This run uses the IHP SG13G2 PDK with a modified .lib file. The gates' delay, capacitance and power values were changed, so the results differ from those of the original IHP SG13G2. The other PDK files (.lef, .gds, wire RC) are unchanged.

<file path="src/rtl/cpu_pkg.sv">
// Shared definitions for the multicycle CPU datapath: widths and the
// control-select encodings driven by the control unit.
package cpu_pkg;

    localparam int CPU_W        = 32;
    localparam int CPU_RA_W     = 5;
    localparam int CPU_LINK_REG = 31;

    // Low instruction bits that form the jump target; the rest come from pc.
    localparam int JUMP_LO_W = 26;

    // Address mux (iord)
    localparam logic IORD_PC     = 1'b0;
    localparam logic IORD_ALUOUT = 1'b1;

    // ALU B operand mux (alusrcb)
    localparam logic [1:0] SRCB_REG   = 2'b00;
    localparam logic [1:0] SRCB_CONST = 2'b01;
    localparam logic [1:0] SRCB_IMM   = 2'b10;
    localparam logic [1:0] SRCB_IMMSH = 2'b11;

    // Next-PC mux (pcsrc)
    localparam logic [1:0] PCSRC_ALU    = 2'b00;
    localparam logic [1:0] PCSRC_ALUOUT = 2'b01;
    localparam logic [1:0] PCSRC_JUMP   = 2'b10;
    localparam logic [1:0] PCSRC_HOLD   = 2'b11;

    // Register-destination mux (regdst); code 3 aliases rt
    localparam logic [1:0] REGDST_RT   = 2'b00;
    localparam logic [1:0] REGDST_RD   = 2'b01;
    localparam logic [1:0] REGDST_LINK = 2'b10;

endpackage

</file>
<file path="src/rtl/mux_n1.sv">
// Generic N:1 word multiplexer (N = 2 or 4). Inputs are packed with input 0
// in the least-significant slice. Any select value that does not exactly
// match a non-zero index (including unknown bits) falls back to input 0.
module mux_n1 #(
    parameter int WIDTH = 32,
    parameter int N     = 2
) (
    input  logic [N*WIDTH-1:0]              d,
    input  logic [((N > 2) ? 2 : 1)-1:0]    sel,
    output logic [WIDTH-1:0]                y
);

    localparam int SEL_W = (N > 2) ? 2 : 1;

    logic [WIDTH-1:0] y_s;

    // Select one slice; input 0 is the default so unknown selects resolve to it.
    always_comb begin
        y_s = d[WIDTH-1:0];
        for (int i = 1; i < N; i++) begin
            if (sel == SEL_W'(i)) begin
                y_s = d[i*WIDTH +: WIDTH];
            end else begin
                y_s = y_s;
            end
        end
    end

    assign y = y_s;

endmodule

</file>
<file path="src/rtl/cpu_datapath_mux_bank.sv">
// Datapath select bank for the multicycle CPU: address, RF write data,
// ALU A/B, next-PC and RF write-address muxes. Each result is offered
// combinationally (_c) and as a one-cycle-delayed registered copy (_q).
module cpu_datapath_mux_bank
    import cpu_pkg::*;
#(
    parameter int W        = CPU_W,
    parameter int RA_W     = CPU_RA_W,
    parameter int LINK_REG = CPU_LINK_REG
) (
    input  logic            clk,
    input  logic            rst_n,
    input  logic            iord,
    input  logic            memtoreg,
    input  logic            alusrca,
    input  logic [1:0]      alusrcb,
    input  logic [1:0]      pcsrc,
    input  logic [1:0]      regdst,
    input  logic [W-1:0]    pc,
    input  logic [W-1:0]    alu_res,
    input  logic [W-1:0]    alu_out,
    input  logic [W-1:0]    mdr,
    input  logic [W-1:0]    reg_a,
    input  logic [W-1:0]    reg_b,
    input  logic [W-1:0]    const_b,
    input  logic [W-1:0]    imm_ext,
    input  logic [W-1:0]    imm_sh,
    input  logic [W-1:0]    instr,
    output logic [W-1:0]    mem_addr_c,
    output logic [W-1:0]    rf_wdata_c,
    output logic [W-1:0]    alu_a_c,
    output logic [W-1:0]    alu_b_c,
    output logic [W-1:0]    pc_next_c,
    output logic [RA_W-1:0] rf_waddr_c,
    output logic [W-1:0]    mem_addr_q,
    output logic [W-1:0]    rf_wdata_q,
    output logic [W-1:0]    alu_a_q,
    output logic [W-1:0]    alu_b_q,
    output logic [W-1:0]    pc_next_q,
    output logic [RA_W-1:0] rf_waddr_q
);

    // Upper pc bits are kept, lower bits come from the instruction.
    localparam logic [W-1:0] JUMP_HI_MASK = {{(W-JUMP_LO_W){1'b1}}, {JUMP_LO_W{1'b0}}};
    localparam logic [RA_W-1:0] LINK_ADDR = RA_W'(LINK_REG);

    logic [W-1:0]    jump_target_s;
    logic [RA_W-1:0] rt_s;
    logic [RA_W-1:0] rd_s;

    logic [W-1:0]    mem_addr_r;
    logic [W-1:0]    rf_wdata_r;
    logic [W-1:0]    alu_a_r;
    logic [W-1:0]    alu_b_r;
    logic [W-1:0]    pc_next_r;
    logic [RA_W-1:0] rf_waddr_r;

    assign jump_target_s = (pc & JUMP_HI_MASK) | (instr & ~JUMP_HI_MASK);
    assign rt_s          = instr[20:16];
    assign rd_s          = instr[15:11];

    mux_n1 #(.WIDTH(W), .N(2)) u_mux_addr (
        .d   ({alu_out, pc}),
        .sel (iord),
        .y   (mem_addr_c)
    );

    mux_n1 #(.WIDTH(W), .N(2)) u_mux_wdata (
        .d   ({mdr, alu_out}),
        .sel (memtoreg),
        .y   (rf_wdata_c)
    );

    mux_n1 #(.WIDTH(W), .N(2)) u_mux_alua (
        .d   ({reg_a, pc}),
        .sel (alusrca),
        .y   (alu_a_c)
    );

    mux_n1 #(.WIDTH(W), .N(4)) u_mux_alub (
        .d   ({imm_sh, imm_ext, const_b, reg_b}),
        .sel (alusrcb),
        .y   (alu_b_c)
    );

    mux_n1 #(.WIDTH(W), .N(4)) u_mux_pcnext (
        .d   ({pc, jump_target_s, alu_out, alu_res}),
        .sel (pcsrc),
        .y   (pc_next_c)
    );

    mux_n1 #(.WIDTH(RA_W), .N(4)) u_mux_waddr (
        .d   ({rt_s, LINK_ADDR, rd_s, rt_s}),
        .sel (regdst),
        .y   (rf_waddr_c)
    );

    // Registered timing taps: one-cycle copies of every mux output, cleared by reset.
    always_ff @(posedge clk) begin
        if (!rst_n) begin
            mem_addr_r <= {W{1'b0}};
            rf_wdata_r <= {W{1'b0}};
            alu_a_r    <= {W{1'b0}};
            alu_b_r    <= {W{1'b0}};
            pc_next_r  <= {W{1'b0}};
            rf_waddr_r <= {RA_W{1'b0}};
        end else begin
            mem_addr_r <= mem_addr_c;
            rf_wdata_r <= rf_wdata_c;
            alu_a_r    <= alu_a_c;
            alu_b_r    <= alu_b_c;
            pc_next_r  <= pc_next_c;
            rf_waddr_r <= rf_waddr_c;
        end
    end

    assign mem_addr_q = mem_addr_r;
    assign rf_wdata_q = rf_wdata_r;
    assign alu_a_q    = alu_a_r;
    assign alu_b_q    = alu_b_r;
    assign pc_next_q  = pc_next_r;
    assign rf_waddr_q = rf_waddr_r;

endmodule

</file>
<file path="config.mk">
export PLATFORM = ihp-sg13g2
export DESIGN_NAME = cpu_datapath_mux_bank
export DESIGN_NICKNAME = d
export VERILOG_FILES = /design/src/rtl/cpu_pkg.sv /design/src/rtl/mux_n1.sv /design/src/rtl/cpu_datapath_mux_bank.sv
export SDC_FILE = /design/constraint.sdc
export NUM_CORES = 1
export LEC_CHECK = 0
export BUFFER_PORTS_ARGS = -buffer_cell sg13g2_buf_2
export CAP_MARGIN = 20
export CORE_UTILIZATION = 40
export CTS_BUF_LIST = sg13g2_buf_4 sg13g2_buf_8
export CTS_CLUSTER_DIAMETER = 50
export DETAILED_ROUTE_END_ITERATION = 12
export GPL_TIMING_DRIVEN = 1
export LIB_FILES = /design/modified/sg13g2_stdcell_typ_1p20V_25C.lib
export PLACE_DENSITY = 0.8
export SLEW_MARGIN = 15
export SYNTH_ARGS = -nofsm -noshare
export SYNTH_HDL_FRONTEND = slang
export SYNTH_SLANG_ARGS = --single-unit
</file>
<file path="constraint.sdc">
create_clock -name clk -period 0.8 [get_ports clk]
set_input_delay 0.08 -clock clk [delete_from_list [all_inputs] [get_ports clk]]
set_output_delay 0.08 -clock clk [all_outputs]
set_load 0.02 [all_outputs]
</file>
<file path="ihp-sg13g2_excerpts/config.mk">
# Excerpt of ihp-sg13g2/config.mk
# A value set with ?= is a default, which the design's own settings replace.
export DONT_USE_CELLS += \
sg13g2_lgcp_1 \
sg13g2_sighold \
sg13g2_slgcp_1 \
sg13g2_dfrbp_2
export MIN_ROUTING_LAYER    ?= Metal2
export MAX_ROUTING_LAYER    ?= Metal5
</file>
<file path="ihp-sg13g2_excerpts/tech.lef">
# Excerpt of ihp-sg13g2/lef/sg13g2_tech.lef
LAYER Metal1
  TYPE ROUTING ;
  DIRECTION HORIZONTAL ;
  PITCH 0.42 ;
  WIDTH 0.16 ;
END Metal1
LAYER Metal2
  TYPE ROUTING ;
  DIRECTION VERTICAL ;
  PITCH 0.48 ;
  WIDTH 0.20 ;
END Metal2
LAYER Metal3
  TYPE ROUTING ;
  DIRECTION HORIZONTAL ;
  PITCH 0.42 ;
  WIDTH 0.20 ;
END Metal3
LAYER Metal4
  TYPE ROUTING ;
  DIRECTION VERTICAL ;
  PITCH 0.48 ;
  WIDTH 0.20 ;
END Metal4
LAYER Metal5
  TYPE ROUTING ;
  DIRECTION HORIZONTAL ;
  PITCH 0.42 ;
  WIDTH 0.20 ;
END Metal5
# Excerpt of ihp-sg13g2/lef/sg13g2_stdcell.lef
SITE CoreSite
  CLASS CORE ;
  SIZE 0.48 BY 3.78 ;
END CoreSite
</file>
<file path="ihp-sg13g2_excerpts/setRC.tcl">
# Excerpt of ihp-sg13g2/setRC.tcl
# Resistance in kohm and capacitance in pF, per um of wire. Final timing uses extracted values instead.
set_layer_rc -layer Metal2 -resistance 2.53519E-03 -capacitance 1.69121E-04
set_layer_rc -layer Metal3 -resistance 1.54329E-03 -capacitance 1.82832E-04
set_layer_rc -layer Metal4 -resistance 6.31424E-04 -capacitance 1.66454E-04
set_layer_rc -layer Metal5 -resistance 6.84051E-04 -capacitance 8.57431E-05
set_wire_rc -signal -resistance 2.07259E-03 -capacitance 1.73072E-04
set_wire_rc -clock -resistance 2.48603E-03 -capacitance 1.44812E-04
</file>
<file path="ihp-sg13g2_excerpts/modified/cells.lib">
/* Modified .lib (not the original IHP SG13G2 values) */
/* Excerpt of the modified library that the flow read. It holds, for a selection of cell families,
   the type with the most instances after synthesis. Some cells of the worst setup path after
   synthesis are included. Some of that path's arcs have their delay table, with only the index
   points near the path's slews and loads. Where several tables fit an arc's edges, the slowest sets
   its delay; tables that set no delay on this path are left out. Further tables are examples, with
   their first few index points only. Other cells, attributes and tables are omitted. */
/* /design/modified/sg13g2_stdcell_typ_1p20V_25C.lib (modified) */
library (sg13g2_stdcell_typ_1p20V_25C) {
  delay_model : table_lookup;
  capacitive_load_unit (1,pf);
  leakage_power_unit : "1pW";
  time_unit : "1ns";
  voltage_unit : "1V";
  nom_voltage : 1.2;
  power_lut_template (POWER_7x7ds1) {
    variable_1 : input_transition_time;
    variable_2 : total_output_net_capacitance;
  }
  lu_table_template (TIMING_DELAY_7x7ds1) {
    variable_1 : input_net_transition;
    variable_2 : total_output_net_capacitance;
  }
  power_lut_template (passive_POWER_7x1ds1) {
    variable_1 : input_transition_time;
  }
  cell (sg13g2_a22oi_1) {
    area : 10.8486;
    cell_leakage_power : 140.254;
    pin (Y) {
      direction : "output";
      function : "!((A1*A2)+(B1*B2))";
      timing () {
        related_pin : "A1";
        timing_sense : negative_unate;
        timing_type : combinational;
        cell_rise (TIMING_DELAY_7x7ds1) {
          index_1 ("0.0186, 0.0966, 0.174");
          index_2 ("0.001, 0.0234");
          values ( \
            "0.0611051, 0.209671", \
            "0.0926916, 0.247307", \
            "0.111475, 0.278634" \
          );
        }
      }
    }
    pin (A1) {
      direction : "input";
      capacitance : 0.0026691;
    }
    pin (A2) {
      direction : "input";
      capacitance : 0.00266229;
    }
    pin (B1) {
      direction : "input";
      capacitance : 0.00261257;
    }
    pin (B2) {
      direction : "input";
      capacitance : 0.00259324;
    }
  }
  cell (sg13g2_and2_1) {
    area : 9.072;
    cell_leakage_power : 151.371;
    pin (X) {
      direction : "output";
      function : "(A*B)";
      timing () {
        related_pin : "B";
        timing_sense : positive_unate;
        timing_type : combinational;
        cell_fall (TIMING_DELAY_7x7ds1) {
          index_1 ("0.0186, 0.0966");
          index_2 ("0.001, 0.0234, 0.039");
          values ( \
            "0.0811071, 0.155714, 0.201984", \
            "0.128523, 0.204622, 0.251082" \
          );
        }
      }
      internal_power () {
        related_pin : "B";
        rise_power (POWER_7x7ds1) {
          index_1 ("0.0186, 0.0966");
          index_2 ("0.001, 0.0234");
          values ( \
            "0.00882037, 0.00927466", \
            "0.00854209, 0.00894876" \
          );
        }
      }
    }
    pin (A) {
      direction : "input";
      capacitance : 0.00231373;
    }
    pin (B) {
      direction : "input";
      capacitance : 0.00230787;
    }
  }
  cell (sg13g2_buf_16) {
    area : 45.36;
    pin (X) {
      direction : "output";
      function : "A";
      timing () {
        related_pin : "A";
        timing_sense : positive_unate;
        timing_type : combinational;
        cell_rise (TIMING_DELAY_7x7ds1) {
          index_1 ("0.0186, 0.0966, 0.174");
          index_2 ("0.001, 0.3744");
          values ( \
            "0.0789171, 0.183218", \
            "0.13199, 0.237974", \
            "0.166417, 0.275243" \
          );
        }
      }
    }
    pin (A) {
      direction : "input";
      capacitance : 0.0161974;
    }
  }
  cell (sg13g2_buf_8) {
    area : 23.5872;
    cell_leakage_power : 692.69;
    pin (X) {
      direction : "output";
      function : "A";
    }
    pin (A) {
      direction : "input";
      capacitance : 0.00813749;
    }
  }
  cell (sg13g2_dfrbpq_1) {
    area : 48.9888;
    cell_leakage_power : 678.986;
    pin (Q) {
      direction : "output";
      function : "IQ";
      timing () {
        related_pin : "CLK";
        timing_sense : non_unate;
        timing_type : rising_edge;
        cell_rise (TIMING_DELAY_7x7ds1) {
          index_1 ("0.0186, 0.0966");
          index_2 ("0.001, 0.0234");
          values ( \
            "0.161001, 0.228203", \
            "0.199699, 0.267493" \
          );
        }
      }
    }
    pin (CLK) {
      direction : "input";
      capacitance : 0.0025758;
      internal_power () {
        rise_power (passive_POWER_7x1ds1) {
          index_1 ("0.0186, 0.0966");
          values ( \
            "0.0101631, 0.00980766" \
          );
        }
      }
    }
    pin (D) {
      direction : "input";
      capacitance : 0.00132025;
    }
    pin (RESET_B) {
      direction : "input";
      capacitance : 0.00473059;
    }
    ff (IQ,IQN) {
      clear : "RESET_B'";
      clocked_on : "CLK";
      next_state : "D";
    }
  }
  cell (sg13g2_inv_1) {
    area : 5.4432;
    cell_leakage_power : 80.0141;
    pin (Y) {
      direction : "output";
      function : "!(A)";
      timing () {
        related_pin : "A";
        timing_sense : negative_unate;
        timing_type : combinational;
        cell_rise (TIMING_DELAY_7x7ds1) {
          index_1 ("0.0186, 0.0966");
          index_2 ("0.001, 0.0234");
          values ( \
            "0.0193308, 0.0798031", \
            "0.0374434, 0.119736" \
          );
        }
      }
    }
    pin (A) {
      direction : "input";
      capacitance : 0.00272408;
    }
  }
  cell (sg13g2_mux2_1) {
    area : 18.144;
    cell_leakage_power : 315.314;
    pin (X) {
      direction : "output";
      function : "(!S*A0)+(S*A1)";
      internal_power () {
        related_pin : "S";
        rise_power (POWER_7x7ds1) {
          index_1 ("0.0186, 0.0966, 0.174");
          index_2 ("0.001, 0.0234, 0.039");
          values ( \
            "0.00907677, 0.00945737, 0.00948487", \
            "0.00898543, 0.00934673, 0.00940513", \
            "0.00895423, 0.00924473, 0.00930633" \
          );
        }
      }
    }
    pin (A0) {
      direction : "input";
      capacitance : 0.00308641;
    }
    pin (A1) {
      direction : "input";
      capacitance : 0.00320192;
    }
    pin (S) {
      direction : "input";
      capacitance : 0.00560584;
    }
  }
  cell (sg13g2_mux4_1) {
    area : 38.1024;
    pin (X) {
      direction : "output";
      function : "(A0*(!S0*!S1))+(A1*(S0*!S1))+(A2*(!S0*S1))+(A3*(S0*S1))";
      timing () {
        related_pin : "S0";
        timing_sense : negative_unate;
        timing_type : combinational;
        when : "(A2 * !A3 * S1)";
        cell_fall (TIMING_DELAY_7x7ds1) {
          index_1 ("0.0186, 0.0966, 0.174");
          index_2 ("0.001, 0.0234, 0.039");
          values ( \
            "0.185093, 0.26199, 0.300205", \
            "0.222707, 0.299469, 0.337787", \
            "0.246701, 0.32338, 0.361281" \
          );
        }
      }
    }
    pin (A0) {
      direction : "input";
      capacitance : 0.00308846;
    }
    pin (A1) {
      direction : "input";
      capacitance : 0.00306331;
    }
    pin (A2) {
      direction : "input";
      capacitance : 0.00308697;
    }
    pin (A3) {
      direction : "input";
      capacitance : 0.00315552;
    }
    pin (S0) {
      direction : "input";
      capacitance : 0.00915615;
    }
    pin (S1) {
      direction : "input";
      capacitance : 0.00557004;
    }
  }
  cell (sg13g2_nor2b_2) {
    area : 12.7008;
    cell_leakage_power : 153.322;
    pin (Y) {
      direction : "output";
      function : "!(A+!B_N)";
      timing () {
        related_pin : "A";
        timing_sense : negative_unate;
        timing_type : combinational;
        cell_rise (TIMING_DELAY_7x7ds1) {
          index_1 ("0.0186, 0.0966, 0.174");
          index_2 ("0.001, 0.0468, 0.078");
          values ( \
            "0.0353302, 0.191956, 0.295656", \
            "0.0590011, 0.232579, 0.336441", \
            "0.0709587, 0.271195, 0.376538" \
          );
        }
      }
    }
    pin (A) {
      direction : "input";
      capacitance : 0.00510449;
    }
    pin (B_N) {
      direction : "input";
      capacitance : 0.00241242;
    }
  }
  cell (sg13g2_tiehi) {
    area : 7.2576;
    cell_leakage_power : 55.7435;
    pin (L_HI) {
      direction : "output";
      function : "1";
    }
  }
  cell (sg13g2_xnor2_1) {
    area : 14.5152;
    cell_leakage_power : 212.296;
    pin (Y) {
      direction : "output";
      function : "!(A^B)";
      timing () {
        related_pin : "A";
        timing_sense : non_unate;
        timing_type : combinational;
        cell_rise (TIMING_DELAY_7x7ds1) {
          index_1 ("0.0186, 0.0966");
          index_2 ("0.001, 0.0234, 0.039");
          values ( \
            "0.0446048, 0.15286, 0.226605", \
            "0.067189, 0.179238, 0.253281" \
          );
        }
      }
    }
    pin (A) {
      direction : "input";
      capacitance : 0.00528448;
    }
    pin (B) {
      direction : "input";
      capacitance : 0.00478301;
    }
  }
}
</file>
The following results are with the modified .lib, not the original.
Word-level counts from Yosys, hierarchy flattened
Cells that the tools add are included. Widths: inputs -> output; s select.

Bits in registers: 165. Latch bits: 0. RAM bits: 0. Bits in read-only memories: 0. Bits of input ports: 331. Output and inout bits: 330. Word-level logic and storage cells: 28. Memories: 0.

$add $sub $neg: 0. $mul: 0. Divide/modulo/power cells: 0. Magnitude comparators: 0. Eq/ne operators: 9. Shifts and indexed selects: 0. Multiplexer cells: 12. Bitwise gates (word level): 1. Reduce and logical (&&, ||, !) cells: 0.

Operators with widths (count): $mux 32 (9); $or 32x26->32 (1); $mux 5 (3); $eq 2x2->1 const B (6); $eq 2x1->1 const B (3).

Logic depth before layout (Yosys ltp)
Depth in word-level cells: 4. Mapped depth: 5. Depth with buffers taken out: 3.

By module
A second synthesis with hierarchy kept.

Cells, all modules: 545. Area, all modules: 15542.2 sq um.

By module, submodules not included: cpu_datapath_mux_bank (instances 1, cells each 350, area an instance 10064.5 sq um, sequential area each 8083.2 sq um); mux_n1 at u_mux_alub ... (instances 2, cells each 40, area an instance 1467.8 sq um, sequential area each 0.0 sq um); mux_n1 at u_mux_addr ... (instances 3, cells each 36, area an instance 765.7 sq um, sequential area each 0.0 sq um); mux_n1 at u_mux_waddr (instances 1, cells each 7, area an instance 244.9 sq um, sequential area each 0.0 sq um).

Worst setup path before layout
No wires, ideal clock.

Kind: input to register. Start: in alusrcb[1]. End: reg alu_b_r[10], in the netlist alu_b_q[10]. Library setup time: 123 ps. Data arrival time: 696 ps. Required time: 677 ps. Path slack: -19 ps. Stages on the path: 4. Path buffers: 2. Path through: buf_16 buf_16 mux4_1 and2_1.

Cells in the longest elaborated chain, start to end: 4. Elaborated cells between the ends (all ways): 6. Those cells by class: eq/ne: 3; mux: 3.

Ends and longest elaborated chain: start, declared (RTL line cpu_datapath_mux_bank.sv:16) `input logic [1:0] alusrcb,`; $eq 2x1->1 (RTL line mux_n1.sv:21) `if (sel == SEL_W'(i)) begin`; $mux 32 (2 in series) (RTL line mux_n1.sv:21); $mux 32 * (RTL line mux_n1.sv:21); net alu_b_c[10] (RTL line cpu_datapath_mux_bank.sv:32) `output logic [W-1:0] alu_b_c,`; end signal, assigned (RTL line cpu_datapath_mux_bank.sv:104) `alu_b_r <= {W{1'b0}};`; end signal, assigned (RTL line cpu_datapath_mux_bank.sv:111) `alu_b_r <= alu_b_c;`; end, declared (RTL line cpu_datapath_mux_bank.sv:54) `logic [W-1:0] alu_b_r;`.

Mark *: on every way through the listed nets, which the timed path passes. The rest lies on a longest branch. A chain may end at the register's enable or synchronous reset.

Final worst setup path
Start: in pcsrc[1]. End: out pc_next_c[25].

Cells in the longest elaborated chain, start to end: 4. Elaborated cells between the ends (all ways): 6. Those cells by class: eq/ne: 3; mux: 3.

Ends and longest elaborated chain: start, declared (RTL line cpu_datapath_mux_bank.sv:17) `input logic [1:0] pcsrc,`; $eq 2x1->1 (RTL line mux_n1.sv:21); $mux 32 (2 in series) (RTL line mux_n1.sv:21); $mux 32 * (RTL line mux_n1.sv:21); end, declared (RTL line cpu_datapath_mux_bank.sv:33) `output logic [W-1:0] pc_next_c,`.

Every way passes the cells marked *; elsewhere a longest branch is shown, timed or not.

The excerpt's cells in the synthesized netlist
Instances and area: dfrbpq_1 (count 165, area 8083.2 sq um); and2_1 (count 165, area 1496.9 sq um); mux2_1 (count 104, area 1887.0 sq um); mux4_1 (count 58, area 2209.9 sq um); buf_8 (count 16, area 377.4 sq um); buf_16 (count 10, area 453.6 sq um); inv_1 (count 10, area 54.4 sq um); a22oi_1 (count 5, area 54.2 sq um); xnor2_1 (count 1, area 14.5 sq um); nor2b_2 (count 1, area 12.7 sq um); tiehi (count 1, area 7.3 sq um); types not in the excerpt (4) (count 25, area 295.7 sq um); total (count 561, area 14946.8 sq um).

Slew, load and delay along the worst setup path after synthesis
No wires, ideal clock.

Kind: input to register. Input arrival: 0.0800 ns.

Arc by arc: buf_16 (arc A to X, edge in and out rise to rise, slew at the input 0.0000 ns, output load 0.0712 pF, cell delay 0.0858 ns); buf_16 (arc A to X, edge in and out rise to rise, slew at the input 0.0434 ns, output load 0.1091 pF, cell delay 0.1261 ns); mux4_1 (arc S0 to X, edge in and out rise to fall, slew at the input 0.0588 ns, output load 0.0223 pF, cell delay 0.2774 ns); and2_1 (arc B to X, edge in and out fall to fall, slew at the input 0.0925 ns, output load 0.0013 pF, cell delay 0.1271 ns).

Data arrival time: 0.6964 ns. Required time: 0.6772 ns. Path slack: -0.0193 ns.

The following results are with the modified .lib, not the original.
==> flow_summary.ini <==
[sta]
timing.final.crit_share_pct = 118
period_needed_ns = 0.947
rsz0062_at_grt = true
tns_ns = -12.49
final-setup-viol-count = 241
fin_ws_ns = -0.147
drv_fanout = 1
fmaxAchievable_mhz = 1060
timing.hold.ws_ns = -0.0493
hold_violations = 16
drv_slew = 0
slew_headroom_pct = 90.2
worstMarginPinSlew_ns = 0.245

[setup_path]
slowest_stage = mux4_1
path_buf_inv = 4
path_cells = buf_16 > buf_16 > buf_16 > mux4_1 > buf_8
slowest_delay_ns = 0.28
cp.arrival_ns = 0.87
cp.required_ns = 0.72
end_kind = output port
cp_common_cell = buf_16
crit_type = input pin to output port
cp_max_fo = 8
crit_family = buffers and inverters
worst_setup_path_start_kind = input pin

[floorplan]
ios = 661
coreArea_um2 = 36500
die_y_um = 228
start_util_pct = 41.0
die-area_um2 = 52100
num_rows = 50
die_width_um = 228
n_tap_cell = 0

[placement]
post-place-ws_ns = -0.355
port-buffer-count = 654
hpwl_um = 47600
place_congestion = 0.663
dp.cells = 1424

[power_and_ir_drop]
p_leak_uw = 0.892
p_per_area_nw_per_um2 = 856
vdd_drop_max_mv = 20.9
total_power_uw = 26300

[clock_tree]
root_buffer = buf_8
clock_path_buffers = 3
htree_levels = 5
clkTransAtPathRegs_ns = 0.04
cts_inserted_buffers = 49
cts_sinks = 165
tritoncts = done

[status]
violations = negative hold slack, max-fanout violations, negative setup slack
status = finished, violations left

[route]
drt_wl_total_um = 82500
drt-wirelength-per-cell_um = 51.1
vias_per_cell = 6.35
drc = 0
drtIter0Drc = 1063
antenna_left = 0
vias = 10200
dr.pass1.iters = 5

[final_layout]
drive_above_1_share_pct = 58.8
diodes = 0
n_fill_cell = 919
finalNetCount = 1942
layout_common_cells = 374 x buf_2, 358 x buf_8, 165 x and2_1, 165 x tiehi, 131 x buf_1
fin_cells = 1614
area_growth_pct = 106
final_common_cell = buf_2

[global_route]
grt_pass1_vias = 9404
overflow = 0
grt_pass1_wl_um = 96900
track_usage_pct = 17.7
grt_max_degree = 17
antenna_found_initial = 0

[synthesis]
avgSynthCellArea_um2 = 26.6
synthCells = 561
synth_area_um2 = 14900
synth_seq_cells = 165
synth_top_area_share_pct = 54.1
synth_top_cell_by_area = dfrbpq_1
ys_top_cells_by_area = dfrbpq_1 54%, mux4_1 15%, mux2_1 13%
ys_warn_count = 1
seq_area_frac_synth_pct = 54.1
ys_types = 15

[hold_path]
hold_class = input pin to flop

[job]
cap_violations = 0
## power breakdown
part / switching (uW) / internal, uW
Clock: 2830 / 5000
Combinational: 2910 / 4410
Sequential: 262 / 10900
## Yosys cell counts
cell and n:
and2_1 165, dfrbpq_1 165, mux2_1 104, mux4_1 58, buf_8 16, buf_2 15, buf_16 10, inv_1 10
a22oi_1 5, buf_4 5, mux2_2 4, buf_1 1, nor2b_2 1, tiehi 1, xnor2_1 1
## sequential cells by signal, summed over array words and instances (netlist names)
register / count
mem_addr_q: 32
rf_wdata_q: 32
alu_b_q: 32
alu_a_q: 32
pc_next_q: 32
rf_waddr_q: 5
## metal layers
layer	vias to the layer above	wire length, um	track usage, %
Metal2	5178	39200	44.4
Metal5	-	236	0.182
Metal1	4114	-	-
Metal4	22	9670	2.93
Metal3	929	33400	25.7
## stage by stage
stage          hold WS [ns]  cell area, um^2  util [%]
4_1_cts             -0.0823            29100      79.8
2_1_floorplan         0.269            16100         -
3_3_place_gp          0.365            22700      62.3
6_report            -0.0493            30800      84.3
5_1_grt             -0.0908            30800      84.3
3_5_place_dp          0.364            22700      62.3
## cell type report
| cell class | count | area, um^2 | share of cell area, % |
|---|---|---|---|
| Tie cell | 165 | 1200 | 3.89 |
| Timing Repair Buffer | 882 | 14200 | 46.2 |
| Clock buffer | 49 | 1160 | 3.76 |
| Sequential cell | 165 | 8310 | 27.0 |
| Multi-Input combinational cell | 338 | 5810 | 18.9 |
| Inverter | 10 | 54.4 | 0.177 |
| Clock inverter | 5 | 27.2 | 0.0885 |
## path summary, 6_finish.rpt
| path | startpoint | end | slack (ns) | depth (start not counted) |
|---|---|---|---|---|
| hold / removal | reg_a[9] | alu_a_q[9] | -0.05 | 3 |
| setup / recovery | pcsrc[1] | pc_next_c[25] | -0.15 | 5 |
## kinds of logic after synthesis
| kind of cell | after synthesis | synth area share, % |
|---|---|---|
| other | 1 | 0.0486 |
| xor gates and xnor gates | 1 | 0.0971 |
| DFF | 165 | 54.1 |
| AOI/OAI and AO/OA | 5 | 0.363 |
| buffers and inverters | 57 | 7.37 |
| and+or+nand+nor | 166 | 10.1 |
| muxes | 166 | 27.9 |
## repair_timing
| action | in CTS | in global routing |
|---|---|---|
| resized for setup | 381 | 190 |
| pin swaps | 0 | 3 |
| hold endpoints to repair | 90 | 48 |
| endpoints found under the setup margin | 315 | 288 |
| hold buffers | 10 | 5 |
| setup buffers | 50 | 74 |
Note: power is estimated with default switching activity, not from simulation.
